File: src/rtl/efuse_pkg.sv
// Shared types and constants for the eFuse macro emulator.
package efuse_pkg;

    localparam int N_BITS_DEF = 64;

    typedef enum logic [1:0] {
        ST_IDLE,
        ST_PGM,
        ST_READ,
        ST_ABORT
    } state_e;

    localparam logic [2:0] ERR_NONE     = 3'd0;
    localparam logic [2:0] ERR_ONEHOT   = 3'd1;
    localparam logic [2:0] ERR_WERP_CHG = 3'd2;
    localparam logic [2:0] ERR_MODE     = 3'd3;
    localparam logic [2:0] ERR_SHORT    = 3'd4;
    localparam logic [2:0] ERR_RE_PGM   = 3'd5;

endpackage

File: src/rtl/efuse_onehot_chk.sv
// One-hot check and index encoder for the WERP word-line select.
module efuse_onehot_chk #(
    parameter int N_BITS = 64,
    parameter int IW     = (N_BITS > 1) ? $clog2(N_BITS) : 1
) (
    input  logic [N_BITS-1:0] i_werp,
    output logic              o_valid,
    output logic [IW-1:0]     o_idx
);

    logic seen;
    logic multi;

    // OR-ing indices is only meaningful when exactly one bit is set, which o_valid reports.
    always_comb begin
        seen  = 1'b0;
        multi = 1'b0;
        o_idx = '0;
        for (int i = 0; i < N_BITS; i++) begin
            if (i_werp[i]) begin
                if (seen) multi = 1'b1;
                seen  = 1'b1;
                o_idx = o_idx | IW'(i);
            end
        end
        o_valid = seen & ~multi;
    end

endmodule

File: src/rtl/efuse_emu.sv
// Register-based responder model of the 64-bit OTP eFuse macro with protocol checking.
// Optional margin model (weak fuses, WSEL latch, RD margin read) enabled by EFUSE_EMU_MARGIN_EN.
module efuse_emu
    import efuse_pkg::*;
#(
    parameter int                N_BITS      = N_BITS_DEF,
    parameter int                PGM_MIN_CYC = 16,
    parameter logic [3:0]        WSEL_MIN    = 4'd4,
    parameter logic [N_BITS-1:0] INIT_VAL    = '0
) (
    input  logic              i_clk,
    input  logic              i_rst,
    input  logic              i_resetb,
    input  logic [N_BITS-1:0] i_werp,
    input  logic              i_access,
    input  logic              i_wren,
    input  logic              i_peb,
    input  logic              i_re,
    input  logic [3:0]        i_wsel,
    input  logic [1:0]        i_rd,
    output logic              o_output,
    output logic              o_err,
    output logic [2:0]        o_err_code,
    output logic [N_BITS-1:0] o_fuse
);

    localparam int IW = (N_BITS > 1) ? $clog2(N_BITS) : 1;
    localparam int CW = $clog2(PGM_MIN_CYC + 1);
    localparam logic [CW-1:0] CNT_MAX = CW'(PGM_MIN_CYC);

    state_e            state_q, state_d;
    logic              access_q;
    logic [IW-1:0]     idx_q, idx_d;
    logic [N_BITS-1:0] werp_q, werp_d;
    logic [CW-1:0]     cnt_q, cnt_d;
    logic [N_BITS-1:0] fuse_q, fuse_d;
    logic              out_q, out_d;
    logic              err_q, err_d;
    logic [2:0]        code_q, code_d;
    logic [2:0]        raise;

    logic              werp_ok;
    logic [IW-1:0]     werp_idx;
    logic              rise;
    logic              werp_chg;
    logic              eff_bit;

    efuse_onehot_chk #(.N_BITS(N_BITS), .IW(IW)) u_onehot (
        .i_werp (i_werp),
        .o_valid(werp_ok),
        .o_idx  (werp_idx)
    );

    assign rise     = i_access & ~access_q;
    assign werp_chg = (i_werp != werp_q);

`ifdef EFUSE_EMU_MARGIN_EN
    logic [N_BITS-1:0] weak_q, weak_d;
    logic [3:0]        wsel_q, wsel_d;
    logic              new_weak;

    assign new_weak = (wsel_q < WSEL_MIN);
    assign eff_bit  = fuse_q[idx_q] & ~(weak_q[idx_q] & (i_rd != 2'd0));
`else
    logic unused_margin;
    assign unused_margin = ^{i_wsel, i_rd};
    assign eff_bit       = fuse_q[idx_q];
`endif

    always_comb begin
        state_d = state_q;
        idx_d   = idx_q;
        werp_d  = werp_q;
        cnt_d   = cnt_q;
        fuse_d  = fuse_q;
        out_d   = out_q;
        err_d   = err_q;
        code_d  = code_q;
        raise   = ERR_NONE;
`ifdef EFUSE_EMU_MARGIN_EN
        weak_d  = weak_q;
        wsel_d  = wsel_q;
`endif
        if (!i_resetb) begin
            // Functional reset: array and error capture survive, in-flight program is dropped.
            state_d = ST_IDLE;
            out_d   = 1'b0;
            cnt_d   = '0;
        end else begin
            case (state_q)
                ST_IDLE: begin
                    if (rise) begin
                        werp_d = i_werp;
                        idx_d  = werp_idx;
`ifdef EFUSE_EMU_MARGIN_EN
                        wsel_d = i_wsel;
`endif
                        if (!werp_ok) begin
                            raise   = ERR_ONEHOT;
                            state_d = ST_ABORT;
                        end else if (i_wren && !i_peb) begin
                            state_d = ST_PGM;
                            cnt_d   = '0;
                        end else if (!i_wren && i_peb) begin
                            state_d = ST_READ;
                        end else begin
                            raise   = ERR_MODE;
                            state_d = ST_ABORT;
                        end
                    end
                end
                ST_PGM: begin
                    if (werp_chg) begin
                        raise   = ERR_WERP_CHG;
                        state_d = ST_ABORT;
                    end else if (i_re) begin
                        raise   = ERR_RE_PGM;
                        state_d = ST_ABORT;
                    end else if (!i_access) begin
                        state_d = ST_IDLE;
                        if (cnt_q >= CNT_MAX) begin
                            fuse_d[idx_q] = 1'b1;
`ifdef EFUSE_EMU_MARGIN_EN
                            // A reblow can only strengthen an already-blown fuse.
                            weak_d[idx_q] = fuse_q[idx_q] ? (weak_q[idx_q] & new_weak) : new_weak;
`endif
                        end else begin
                            raise = ERR_SHORT;
                        end
                    end else if (cnt_q != CNT_MAX) begin
                        cnt_d = cnt_q + 1'b1;
                    end
                end
                ST_READ: begin
                    if (werp_chg) begin
                        raise   = ERR_WERP_CHG;
                        state_d = ST_ABORT;
                    end else begin
                        if (i_re) out_d = eff_bit;
                        if (!i_access) state_d = ST_IDLE;
                    end
                end
                default: begin
                    if (!i_access) state_d = ST_IDLE;
                    else if (werp_chg) raise = ERR_WERP_CHG;
                end
            endcase
            if (raise != ERR_NONE) begin
                err_d = 1'b1;
                if (!err_q) code_d = raise;
            end
        end
    end

    always_ff @(posedge i_clk) begin
        if (i_rst) begin
            state_q  <= ST_IDLE;
            access_q <= 1'b0;
            idx_q    <= '0;
            werp_q   <= '0;
            cnt_q    <= '0;
            fuse_q   <= INIT_VAL;
            out_q    <= 1'b0;
            err_q    <= 1'b0;
            code_q   <= ERR_NONE;
        end else begin
            state_q  <= state_d;
            access_q <= i_access;
            idx_q    <= idx_d;
            werp_q   <= werp_d;
            cnt_q    <= cnt_d;
            fuse_q   <= fuse_d;
            out_q    <= out_d;
            err_q    <= err_d;
            code_q   <= code_d;
        end
    end

`ifdef EFUSE_EMU_MARGIN_EN
    always_ff @(posedge i_clk) begin
        if (i_rst) begin
            weak_q <= '0;
            wsel_q <= '0;
        end else begin
            weak_q <= weak_d;
            wsel_q <= wsel_d;
        end
    end
`endif

    assign o_output   = out_q;
    assign o_err      = err_q;
    assign o_err_code = code_q;
    assign o_fuse     = fuse_q;

endmodule

File: config.mk
export PLATFORM = asap7
export DESIGN_NAME = efuse_emu
export DESIGN_NICKNAME = d
export VERILOG_FILES = /design/src/rtl/efuse_pkg.sv /design/src/rtl/efuse_onehot_chk.sv /design/src/rtl/efuse_emu.sv
export SDC_FILE = /design/constraint.sdc
export NUM_CORES = 1
export LEC_CHECK = 0
export BUFFER_PORTS_ARGS = -buffer_cell BUFx2_ASAP7_75t_R
export CAP_MARGIN = 0
export CORE_MARGIN = 1.2
export CORE_UTILIZATION = 25
export CORNER = WC
export DETAILED_ROUTE_END_ITERATION = 6
export GPL_TIMING_DRIVEN = 0
export MAX_ROUTING_LAYER = M5
export SETUP_SLACK_MARGIN = 40.0
export SYNTH_ARGS = -nofsm -noshare
export SYNTH_HDL_FRONTEND = slang
export SYNTH_SLANG_ARGS = --single-unit
export TNS_END_PERCENT = 20
File: constraint.sdc
# times in ps, capacitances in fF
create_clock -name i_clk -period 969 [get_ports i_clk]
set_input_delay 48.45 -clock i_clk [delete_from_list [all_inputs] [get_ports i_clk]]
set_output_delay 48.45 -clock i_clk [all_outputs]
set_load 3 [all_outputs]
# Yosys cells after proc, flatten, opt, wreduce, memory -nomap -nowiden
# Index checks and enable logic that the tools add are counted.
dict set report totals {
  register_bits 147
  inputBits 77
  out_inout_bits 69
  wordCells 335
}
dict set report classes {
  bitwise_logic 10
  n_reduce_logical 15
  order_cmp 3
  add_sub_neg 1
  n_mux 286
  n_eq_ne 11
}
# op n
set op_table {}
lappend op_table {{$mux 1} 194}
lappend op_table {{$mux 6} 32}
lappend op_table {{$mux 5} 23}
lappend op_table {{$ne 64x64->1} 1}
lappend op_table {{$or 64x64->64} 1}
lappend op_table {{$mux 4} 8}
lappend op_table {{$mux 3} 10}
lappend op_table {{$mux 2} 14}
lappend op_table {{$ne 2x2->1 const B} 7}
lappend op_table {{$pmux 5 s2} 1}
lappend op_table {{$pmux 3 s3} 1}
lappend op_table {{$reduce_and 3->1} 3}
lappend op_table {{$reduce_and 8->1} 1}
lappend op_table {{$lt 6x7->1 const B} 1}
lappend op_table {{$not 1->1} 7}
lappend op_table {{$bmux 1 s6} 1}
lappend op_table {{$demux 1 s6} 1}
lappend op_table {{$ge 6x1->1 const B} 1}
lappend op_table {{$pmux 2 s3} 1}
lappend op_table {{$reduce_and 6->1} 1}
lappend op_table {{$add 5x1->5 const B} 1}
lappend op_table {{$ge 5x5->1 const B} 1}
lappend op_table {{$ne 5x5->1 const B} 1}
lappend op_table {{$logic_and 1x1->1} 3}
lappend op_table {{other kinds (9)} 11}

# Logic depth before layout (Yosys ltp)
# Gate-level depths: netlist (run 1).
dict set report depth {
  ltp_word 135
  mapped_depth 15
  depth_no_buf 12
}

# By module
# From an unflattened synthesis (run 1), not the netlist that was laid out.
dict set report unflattened {
  cells_unflattened 1054
  area_unflattened_um2 133.859
}
# module area_per_inst_um2 cells_per_inst n_inst seq_area_each_um2
set modules_own_cells {}
lappend modules_own_cells {efuse_emu 116.334 891 1 42.865}
lappend modules_own_cells {efuse_onehot_chk 17.525 163 1 0.000}

# Least setup slack after synthesis (run 1)
# No wires, ideal clock.
dict set report synth_timing {
  path_kind {in2reg}
  startpoint {in i_werp[15]}
  endpoint {reg cnt_q[3]}
  required_time_ps 941.0
  t_arrival_ps 761.7
  stages 13
  setup_slack_ps 179.3
  setup_time_ps 28.0
  n_path_buf 1
  path_cell_list {OR4x1 -> OR5x1 -> OR3x1 -> BUFx6f -> OR5x1 -> AO21x1 -> OR5x1 -> OR3x1 -> OA222x2 -> AO31x2 -> OR4x1 -> XOR2x2 -> AND2x2}
}
dict set report synth_between {
  elab_chain_len 101
  elab_cells_between_ends 152
  cone_classes {eq/ne: 3; mux: 146; bitwise: 2; reduce/logical: 1}
}
# item line_no
set synth_lines {}
lappend synth_lines {{start: declaration} efuse_emu.sv:14} ;# input logic [N_BITS-1:0] i_werp,
lappend synth_lines {{$mux 1} efuse_onehot_chk.sv:20} ;# if (i_werp[i]) begin
lappend synth_lines {{$mux 1} efuse_onehot_chk.sv:21} ;# if (seen) multi = 1'b1;
lappend synth_lines {{$mux 1} efuse_onehot_chk.sv:20}
lappend synth_lines {{$mux 1} efuse_onehot_chk.sv:21}
lappend synth_lines {{$mux 1} efuse_onehot_chk.sv:20}
lappend synth_lines {{$mux 1} efuse_onehot_chk.sv:21}
lappend synth_lines {{$mux 1} efuse_onehot_chk.sv:20}
lappend synth_lines {{$mux 1} efuse_onehot_chk.sv:21}
lappend synth_lines {{[85 not listed]} n/a}
lappend synth_lines {{$mux 1} efuse_onehot_chk.sv:21}
lappend synth_lines {{$mux 1} efuse_onehot_chk.sv:20}
lappend synth_lines {{$mux 1} efuse_onehot_chk.sv:21}
lappend synth_lines {{$mux 1} efuse_onehot_chk.sv:20}
lappend synth_lines {{$not 1->1} efuse_onehot_chk.sv:26} ;# o_valid = seen & ~multi;
lappend synth_lines {{$and 1x1->1} efuse_onehot_chk.sv:26}
lappend synth_lines {{$ne 2x2->1 (no line)} n/a}
lappend synth_lines {{$reduce_and 8->1 (no line) *} n/a}
lappend synth_lines {{end signal: assignment} efuse_emu.sv:171} ;# cnt_q <= cnt_d;
lappend synth_lines {{end: declaration} efuse_emu.sv:35} ;# logic [CW-1:0] cnt_q, cnt_d;
# Mark *: on every way between the ends. The rest lies on a longest branch, timed or not.
# A chain may end at the register's enable or synchronous reset.

# Worst setup path after layout (run 1)
dict set report layout_timing {
  startpoint {reg werp_q[35]}
  endpoint {reg fuse_q[59] (netlist: o_fuse[59])}
}
dict set report layout_between {
  elab_chain_len 3
}
# item line_no
set layout_lines {}
lappend layout_lines {{start: declaration} efuse_emu.sv:34} ;# logic [N_BITS-1:0] werp_q, werp_d;
lappend layout_lines {{start signal: assignment} efuse_emu.sv:170} ;# werp_q <= werp_d;
lappend layout_lines {{$ne 64x64->1} efuse_emu.sv:55} ;# assign werp_chg = (i_werp != werp_q);
lappend layout_lines {{$not 1->1 (no line)} n/a}
lappend layout_lines {{$reduce_and 6->1 (no line)} n/a}
lappend layout_lines {{end signal: assignment} efuse_emu.sv:172} ;# fuse_q <= fuse_d;
lappend layout_lines {{end: declaration} efuse_emu.sv:36} ;# logic [N_BITS-1:0] fuse_q, fuse_d;
# Every way passes these cells.

==> flow_summary_export.csv, run 1 <==
group,metric,value,unit
outcome,status,"completed",
route,antenna_left,0,
layout,drive_above_1_share,49.55,%
grt,grt_usage,9.088,%
setup_path,path_cells,"XNOR2x2 -> OR4x1 -> OR5x1 -> OR4x1 -> OR4x1 -> OR3x1 -> OR5x1 -> OR3x1 -> OA21x2 -> NOR2x1",
pwr,ir_drop,1.410,mV
sta,max_freq,1248,MHz
route,drc,0,
route,routed_wl,3.818,mm
logic_synthesis,yosys_register_bits,147,
setup_path,worstPathArrival,890,ps
clocking,h-tree-depth,4,
clocking,cts_max_path_buffers,2,
sta,timing.final.hold_violations,0,
clocking,clkTransAtPathRegs,20,ps
logic_synthesis,yosys_warnings,1,
sta,relSlewSlack,59.19,%
die,die_h,25.37,um
sta,setup_tns,0,ps
clocking,cts_setup_buffers,0,
logic_synthesis,synth.most_common_cell,"DFFHQNx1",
grt,grt_pass1_vias,9291,
setup_path,startpoint_type,"register",
setup_path,rrSetupSlack,168,ps
sta,fin_skew,10.45,ps
sta,rsz0062_at_grt,"false",
setup_path,rr_startpoint,"werp_q[35]",
clocking,ctsHoldBuffers,2,
flow_run,maxCapViolCount,0,
logic_synthesis,synth_common_cells,"DFFHQNx1 (147), BUFx2 (129), INVx1 (106), OA21x2 (86), OA211x2 (81)",
sta,post-route-period-util,82.70,%
layout,fin_nets,1287,
setup_path,crit_end,"o_fuse[59]",
logic_synthesis,synth-main-ff-cell,"DFFHQNx1",
sta,finalSetupViolations,0,
layout,antenna_cells,0,
clocking,clock-sinks,147,
setup_path,crit_type,"reg -> reg",
grt,grt_pass1_wl,5.523,mm
route,drt_pass1_iterations,4,
clocking,cts_made_buffers,17,
setup_path,cp.buffers_inverters,0,
place,portBuffers,123,
setup_path,cp_max_fo,8,
sta,slew_viol_final,0,
die,chipWidth,25.37,um
route,avgRoutedWirePerCell,2.745,um
logic_synthesis,synth_cell_types,38,
clocking,ctsResizeCount,0,
logic_synthesis,async_flop_share,0,%
logic_synthesis,syn_area_per_cell,0.1237,sq um
grt,grt_max_degree,17,
die,ios,146,
setup_path,critPathTopFamily,"simple AND/OR/NAND/NOR gates",
route,first_iter_violations,315,
setup_path,crit_start,"werp_q[35]",
logic_synthesis,synth_top_cell_by_area,"DFFHQNx1",
grt,grt-ovfl-total,0,
die,initial_core_util,25.40,%
clocking,clk_latency,115,ps
setup_path,max_stage_delay,98,ps
setup_path,critPathRequiredTime,1058,ps
place,dp_hpwl,2.940,mm
die,num_rows,84,
clocking,cts-root-buf,"BUFx8",
clocking,cts_tree,"done",
layout,syn_to_final_growth,17.10,%
layout,utilization,29.75,%
sta,fin_crit,801.4,ps
setup_path,r2r-end,"o_fuse[59]",
setup_path,cp_slowest_cell,"OR4x1",
logic_synthesis,yosysTopAreaCellShare,32.50,%
pwr,leakage,2010,nW
setup_path,critPathCaptureType,"register",
route,vias,10641,
place,gp_congestion,0.7015,
logic_synthesis,ys_seq_area_share,32.50,%
die,die_area,643.6,sq um
setup_path,cp.depth,10,
setup_path,worstRegToRegCells,10,
pwr,power_density,2657,mW/mm^2
die,core,519.3,sq um
min_path,worstHoldPathType,"in -> reg",
route,via_per_inst,7.650,
setup_path,path_common_cell,"OR4x1",
logic_synthesis,synth.cell_area,131.9,sq um
logic_synthesis,synth_area_leaders,"DFFHQNx1 (32%), XNOR2x2 (7.2%), OA211x2 (7.2%)",
logic_synthesis,syn_nets,1143,
logic_synthesis,netlist_instances,1066,
sta,tightest_slew,130.6,ps
[through the flow]
| step | cell area [sq um] | instances | total power [mW] | hold WS [ps] | worst slack, ps |
|---|---|---|---|---|---|
| after floorplan | 131.9 | 1066 | 0.2061 | 59.40 | 179.3 |
| after detailed placement | 145.8 | 1357 | 0.2217 | 100.8 | 89.52 |
| after global placement | 145.8 | 1357 | 0.2215 | 101.3 | 93.49 |
| after global routing | 154.5 | 1391 | 0.4201 | 10.13 | 151.1 |
| after CTS | 154.5 | 1391 | 0.4115 | 9.375 | 166.6 |
| final | 154.5 | 1391 | 0.4104 | 12.99 | 167.6 |
[kinds of logic (layout without fill, tap and decap cells)]
kind of cell | after synthesis | in the layout | share of synthesized area [%]
AND/OR/NAND/NOR | 359 | 359 | 25.42
AO/OA/AOI/OAI | 256 | 256 | 23.18
buffers and inverters | 238 | 395 | 10.98
flip-flops | 147 | 147 | 32.50
XOR/XNOR | 61 | 61 | 7.428
adder cells (fa/ha/maj) | 5 | 5 | 0.4974
[report_power, final]
| group | leakage, nW | switching, mW | internal, mW |
|---|---|---|---|
| logic | 1460 | 0.0307 | 0.0316 |
| clock network | 164 | 0.0723 | 0.120 |
| registers | 382 | 0.00455 | 0.149 |
[registers in the layout, summed over array words and instances, names as in the netlist]
name	flops
o_err	1
o_output	1
cnt_q	5
idx_q	6
state_q	2
o_err_code	3
o_fuse	64
access_q	1
werp_q	64
[worst min-delay path, cell delays in order]
cell and delay, ps:
BUFx2 24, BUFx2 38, AND2x2 36
[layout make-up]
| type | count | area (sq um) |
|---|---|---|
| flip-flops and latches | 147 | 42.87 |
| clock inverters | 11 | 2.041 |
| repair buffers | 125 | 9.113 |
| multi-input cells | 681 | 74.56 |
| well taps | 168 | 4.899 |
| inverters | 106 | 4.636 |
| plain buffers | 132 | 9.842 |
| fillers | 2274 | 364.8 |
| clock buffers | 21 | 6.503 |
[worst min-delay path by stage]
stage             startpoint             to  slack, ps  cells past startpoint
6_report            i_access       access_q         13                      3
2_1_floorplan       i_access       access_q         59                      1
3_5_place_dp   o_err_code[1]  o_err_code[1]        101                      2
3_3_place_gp   o_err_code[1]  o_err_code[1]        101                      2
4_1_cts             i_access       access_q          9                      3
5_1_grt             i_access       access_q         10                      3
[cell usage in the layout (no fill, tap or decap), drive strengths merged, types with 4 or more instances in the layout]
| master | instances |
|---|---|
| AND2 | 11 |
| AND3 | 11 |
| AND4 | 7 |
| AO21 | 23 |
| AO22 | 4 |
| AO221 | 6 |
| BUF | 278 |
| CKINVDC | 4 |
| DFFHQN | 147 |
| INV | 113 |
| MAJ | 5 |
| NAND2 | 78 |
| NOR2 | 72 |
| OA21 | 86 |
| OA211 | 81 |
| OA22 | 23 |
| OA222 | 6 |
| OA31 | 5 |
| OAI22 | 10 |
| OR2 | 32 |
| OR3 | 53 |
| OR4 | 65 |
| OR5 | 27 |
| XNOR2 | 60 |
[layer usage]
metal	share of wire (%)	wire length, um	global-route usage [%]
M2	41	1549	16.85
M3	44	1695	12.84
M4	11	432	2.461
M5	3.7	140	2.081
M6	0	0	-
M7	0	0	-
No activity file was read; power rests on OpenSTA's default activity.
==> run 2, diff against run 1 <==
- clock period: 969 -> 730 ps (I/O delays scaled with it)
==> run 2 against run 1 <==
- the flow now finishes with violations (negative setup slack)
- sequential share of layout area is 0.22 points lower
- via count is 1.6% lower
- clock skew grew 1.4 ps
- die area stayed put
- cell area rose by 0.80%
- non-clock buffer count up 4
- global-route usage is 0.16 points higher
- highest routed layer unchanged
- register-to-register slack got worse by 190 ps
- routed wire length increased by 1.1%
- largest cell class unchanged
==> flow_summary_export.csv, run 2 (synthesized netlist as in run 1, its figures left out) <==
group,metric,value,unit
place,place_area,145.8,sq um
place,portBuffers,123,
layout,layout_common_cells,"BUFx2 (250), DFFHQNx1 (147), INVx1 (106), OA21x2 (86), OA211x2 (81)",
place,dp_hpwl,2.944,mm
sta,post-route-period-util,103.2,%
layout,final_common_cell,"BUFx2",
clocking,clk_latency,118,ps
place,place_ws,-127.6,ps
sta,max_freq,1327,MHz
layout,fillers,2295,
outcome,status,"finished with violations",
route,antenna_left,0,
clocking,cts_max_path_buffers,2,
clocking,cts-root-buf,"BUFx8",
grt,grt-ovfl-total,0,
setup_path,cp_max_fo,8,
layout,fin_nets,1291,
sta,rsz0062_at_grt,"true",
clocking,cts_made_buffers,17,
pwr,ir_drop,1.414,mV
layout,regArea,42.87,sq um
layout,design_area,155.7,sq um
clocking,clkTransAtPathRegs,22,ps
grt,grt_pass1_wl,5.597,mm
sta,finalSetupViolations,48,
outcome,violations,"negative setup slack",
sta,fin_crit,753.6,ps
setup_path,crit_type,"reg -> reg",
layout,antenna_cells,0,
clocking,cts_tree,"done",
die,core,519.3,sq um
pwr,power_density,3474,mW/mm^2
die,initial_core_util,25.40,%
layout,drive_above_1_share,50.12,%
setup_path,worstPathArrival,843,ps
clocking,h-tree-depth,4,
route,vias,10470,
route,dr_wl_m3,1.721,mm
layout,utilization,29.98,%
setup_path,critPathCaptureType,"register",
die,die_area,643.6,sq um
sta,slew_viol_final,0,
place,gp_congestion,0.7010,
route,routed-wl-m4,419,um
die,chipWidth,25.37,um
die,ios,146,
grt,grt_max_degree,18,
route,drc,0,
layout,multi_input_area,74.64,sq um
sta,timing.final.hold_violations,0,
grt,grt_usage,9.252,%
layout,syn_to_final_growth,18.04,%
pwr,leakage,2017,nW
route,first_iter_violations,265,
sta,fin_skew,11.81,ps
route,avgRoutedWirePerCell,2.766,um
route,routed_wl,3.859,mm
setup_path,startpoint_type,"register",
die,num_rows,84,
flow_run,maxCapViolCount,0,
die,die_h,25.37,um
sta,fin_ws,-23.57,ps
sta,holdWs,4.262,ps
setup_path,critPathRequiredTime,819,ps
route,drt_pass1_iterations,4,
sta,relSlewSlack,61.07,%
grt,grt_pass1_vias,9317,
clocking,clock-sinks,147,
route,m2_length,1.577,mm
min_path,worstHoldPathType,"in -> reg",
sta,tightest_slew,124.6,ps
route,via_per_inst,7.505,
-- run 2: cell types whose count changed in the layout (fill, tap and decap cells not counted), sizes merged --
cell,previous run,this run
INV,113,111
BUF,278,279
CKINVDC,4,9
-- run 2: final timing paths --
| kind | end | startpoint | slack (ps) | cells after the start |
|---|---|---|---|---|
| setup / recovery | o_fuse[7] | werp_q[14] | -24 | 10 |
| hold / removal | o_err_code[1] | i_rst | 4 | 4 |
| setup reg to reg | o_fuse[7] | werp_q[14] | -24 | 10 |
| hold reg to reg | o_err_code[1] | o_err_code[1] | 105 | 2 |
-- run 2: area by class of cell --
type / count / share of cell area [%]
Clock buffer: 18 / 3.689
Tap cell: 168 / 3.146
Sequential cell: 147 / 27.53
Timing Repair Buffer: 129 / 6.087
Multi-Input combinational cell: 681 / 47.94
Clock inverter: 14 / 2.285
Inverter: 106 / 2.978
Buffer: 132 / 6.349
-- run 2: critical path, cell delays in order, from the launching register on --
cell	delay, ps
DFFHQNx1	87
XNOR2x2	61
OR4x1	64
OR5x1	70
OR4x1	61
OR4x2	80
OR3x1	61
OR5x1	90
OR3x2	84
OA21x2	50
NOR2x1	15
-- run 2: layer usage --
metal | part of all wire [%] | up-vias | global-route usage (%)
M1 | - | 3991 | -
M6 | 0 | 0 | -
M2 | 41 | 5679 | 17.10
M7 | 0 | - | -
M4 | 11 | 96 | 2.569
M3 | 45 | 704 | 13.18
M5 | 3.7 | 0 | 1.975
-- run 2: report_power, final --
group          switching [mW]  internal [mW]  total (mW)
combinational          0.0406         0.0422      0.0843
sequential            0.00606          0.198       0.205
clock                   0.105          0.147       0.252
-- run 2: through the flow --
stage / std cells / total power, mW / TNS [ps]
floorplan: 1066 / 0.2730 / -88.51
global placement: 1357 / 0.2934 / -3742
detailed placement: 1357 / 0.2936 / -3802
CTS: 1393 / 0.5418 / -947.8
global route: 1395 / 0.5538 / -1278
finish: 1395 / 0.5408 / -628.9
-- run 2: what timing repair did --
action / 4_1_cts / 5_1_grt
hold endpoints to repair: 3 / 0
hold buffers: 3 / 0
setup endpoints to repair: 70 / 73
pin swaps: 10 / 14
setup buffers: 1 / 2
gates resized for setup: 8 / 0
gates cloned: 0 / 0
==> run 3, diff against run 2 <==
- SKIP_CTS_REPAIR_TIMING: default -> 1
- clock period: 730 -> 850 ps (I/O delays scaled with it)
==> run 3 against run 2 <==
- the flow now finishes without violations
- combinational power is 14% lower
- first-iteration DRC count is 19% higher
- final cell count is 0.29% lower
- register-to-register slack better by 82 ps
- sequential share of layout area is 0.22 points higher
- sequential power is 14% lower
- non-clock buffer count is 4 lower
- utilization is 0.23 points lower
- critical path depth stayed put
==> flow_summary_export.csv, run 3 (synthesized netlist as in run 1, its figures left out) <==
group,metric,value,unit
outcome,status,"completed",
layout,antenna_cells,0,
clocking,clock-sinks,147,
layout,syn_to_final_growth,17.12,%
grt,grt_max_degree,17,
layout,fillers,2274,
route,first_iter_violations,315,
route,m2_length,1.550,mm
setup_path,critPathCaptureType,"register",
setup_path,worstPathArrival,881,ps
setup_path,crit_type,"reg -> reg",
min_path,min_path_cells,3,
pwr,power,467.6,uW
clocking,cts_max_path_buffers,2,
sta,rsz0062_at_grt,"true",
clocking,cts_made_buffers,17,
sta,fin_skew,10.45,ps
sta,finalSetupViolations,0,
die,chipWidth,25.37,um
place,dp_hpwl,2.940,mm
route,avgRoutedWirePerCell,2.746,um
setup_path,cp_slowest_cell,"OR4x1",
route,routed-wl-m4,432,um
setup_path,path_common_cell,"OR4x1",
pwr,ir_drop,1.607,mV
grt,grt_pass1_wl,5.521,mm
setup_path,startpoint_type,"register",
grt,grt_pass1_vias,9284,
die,ios,146,
pwr,power_density,3027,mW/mm^2
clocking,cts_tree,"done",
pwr,leakage,2011,nW
setup_path,max_stage_delay,98,ps
grt,grt-ovfl-total,0,
place,gp_congestion,0.7015,
sta,fin_crit,792.0,ps
setup_path,r2r-end,"o_fuse[55]",
sta,holdWs,7.036,ps
setup_path,crit_end,"o_fuse[55]",
route,vias,10643,
die,num_rows,84,
flow_run,maxCapViolCount,0,
sta,tightest_slew,124.9,ps
clocking,h-tree-depth,4,
clocking,clk_latency,115,ps
setup_path,path_cells,"XNOR2x2 -> OR4x1 -> OR5x1 -> OR4x1 -> OR4x1 -> OR3x1 -> OR5x1 -> OR3x1 -> OA21x2 -> NOR2x1",
setup_path,cp_max_fo,8,
die,initial_core_util,25.40,%
route,antenna_left,0,
die,die_area,643.6,sq um
route,routed_wl,3.819,mm
sta,timing.final.hold_violations,0,
layout,utilization,29.75,%
setup_path,worstRegToRegCells,10,
layout,fin_nets,1287,
grt,grt_usage,9.087,%
route,dr_wl_m3,1.696,mm
die,core,519.3,sq um
layout,final_common_cell,"BUFx2",
route,drc,0,
clocking,clkTransAtPathRegs,20,ps
sta,post-route-period-util,93.18,%
route,via_per_inst,7.651,
setup_path,crit_start,"werp_q[35]",
setup_path,rr_startpoint,"werp_q[35]",
place,portBuffers,123,
sta,max_freq,1263,MHz
route,drt_pass1_iterations,4,
sta,relSlewSlack,60.98,%
layout,drive_above_1_share,49.71,%
layout,layout_common_cells,"BUFx2 (254), DFFHQNx1 (147), INVx1 (106), OA21x2 (86), OA211x2 (81)",
sta,slew_viol_final,0,
setup_path,critPathRequiredTime,939,ps
clocking,cts-root-buf,"BUFx8",
die,die_h,25.37,um
setup_path,rrSetupSlack,58,ps
min_path,worstHoldPathType,"in -> reg",
run 3: changes by cell type in the layout (fill, tap and decap cells not counted):
cell and delta:
CKINVDCx8 -2, OR3x2 -2, CKINVDCx6p67 -2, INVx5 +1
BUFx2 +4, OR4x1 +1, CKINVDCx10 -1, BUFx4f +1
OR4x2 -1, BUFx24 +1, BUFx3 -8, INVx3 +1
OR3x1 +2, BUFx10 +1
run 3: through the flow:
stage,TNS [ps],instances,area (sq um),setup slack (ps)
3_5_place_dp,-42.41,1357,145.8,-23.53
3_3_place_gp,-34.59,1357,145.8,-19.56
6_report,0,1391,154.5,57.96
4_1_cts,0,1389,154.3,47.64
2_1_floorplan,0,1066,131.9,66.23
5_1_grt,0,1391,154.5,36.18
run 3: how the worst min path moves through the flow:
stage / from / endpoint
5_1_grt: i_access / access_q
6_report: i_access / access_q
2_1_floorplan: i_access / access_q
4_1_cts: i_access / access_q
3_3_place_gp: i_access / access_q
3_5_place_dp: i_access / access_q
run 3: worst max-delay path, delay by kind of cell, from the launching register on:
kind | cells | cell delay, ps
AND/OR/NAND/NOR | 8 | 551
flip-flops | 1 | 89
XOR/XNOR | 1 | 63
AO/OA/AOI/OAI | 1 | 57
run 3: area by class of cell:
| type | instances | area (sq um) | share of cell area [%] |
|---|---|---|---|
| buffer | 132 | 9.842 | 6.370 |
| clock buffer | 21 | 6.503 | 4.209 |
| clock inverter | 11 | 2.041 | 1.321 |
| inverter | 106 | 4.636 | 3.001 |
| multi-input combinational | 681 | 74.59 | 48.28 |
| sequential | 147 | 42.87 | 27.75 |
| tap | 168 | 4.899 | 3.171 |
| timing repair buffer | 125 | 9.113 | 5.898 |
run 3: routing by layer:
metal | up-vias | GRT usage [%] | share of wire (%)
M1 | 3983 | - | -
M4 | 90 | 2.449 | 11
M2 | 5845 | 16.86 | 41
M7 | - | - | 0
M3 | 725 | 12.80 | 44
M6 | 0 | - | 0
M5 | 0 | 2.131 | 3.7
run 3: power by group:
part,internal [mW],switching (mW)
clock network,0.137,0.0825
logic,0.0360,0.0350
registers,0.170,0.00519
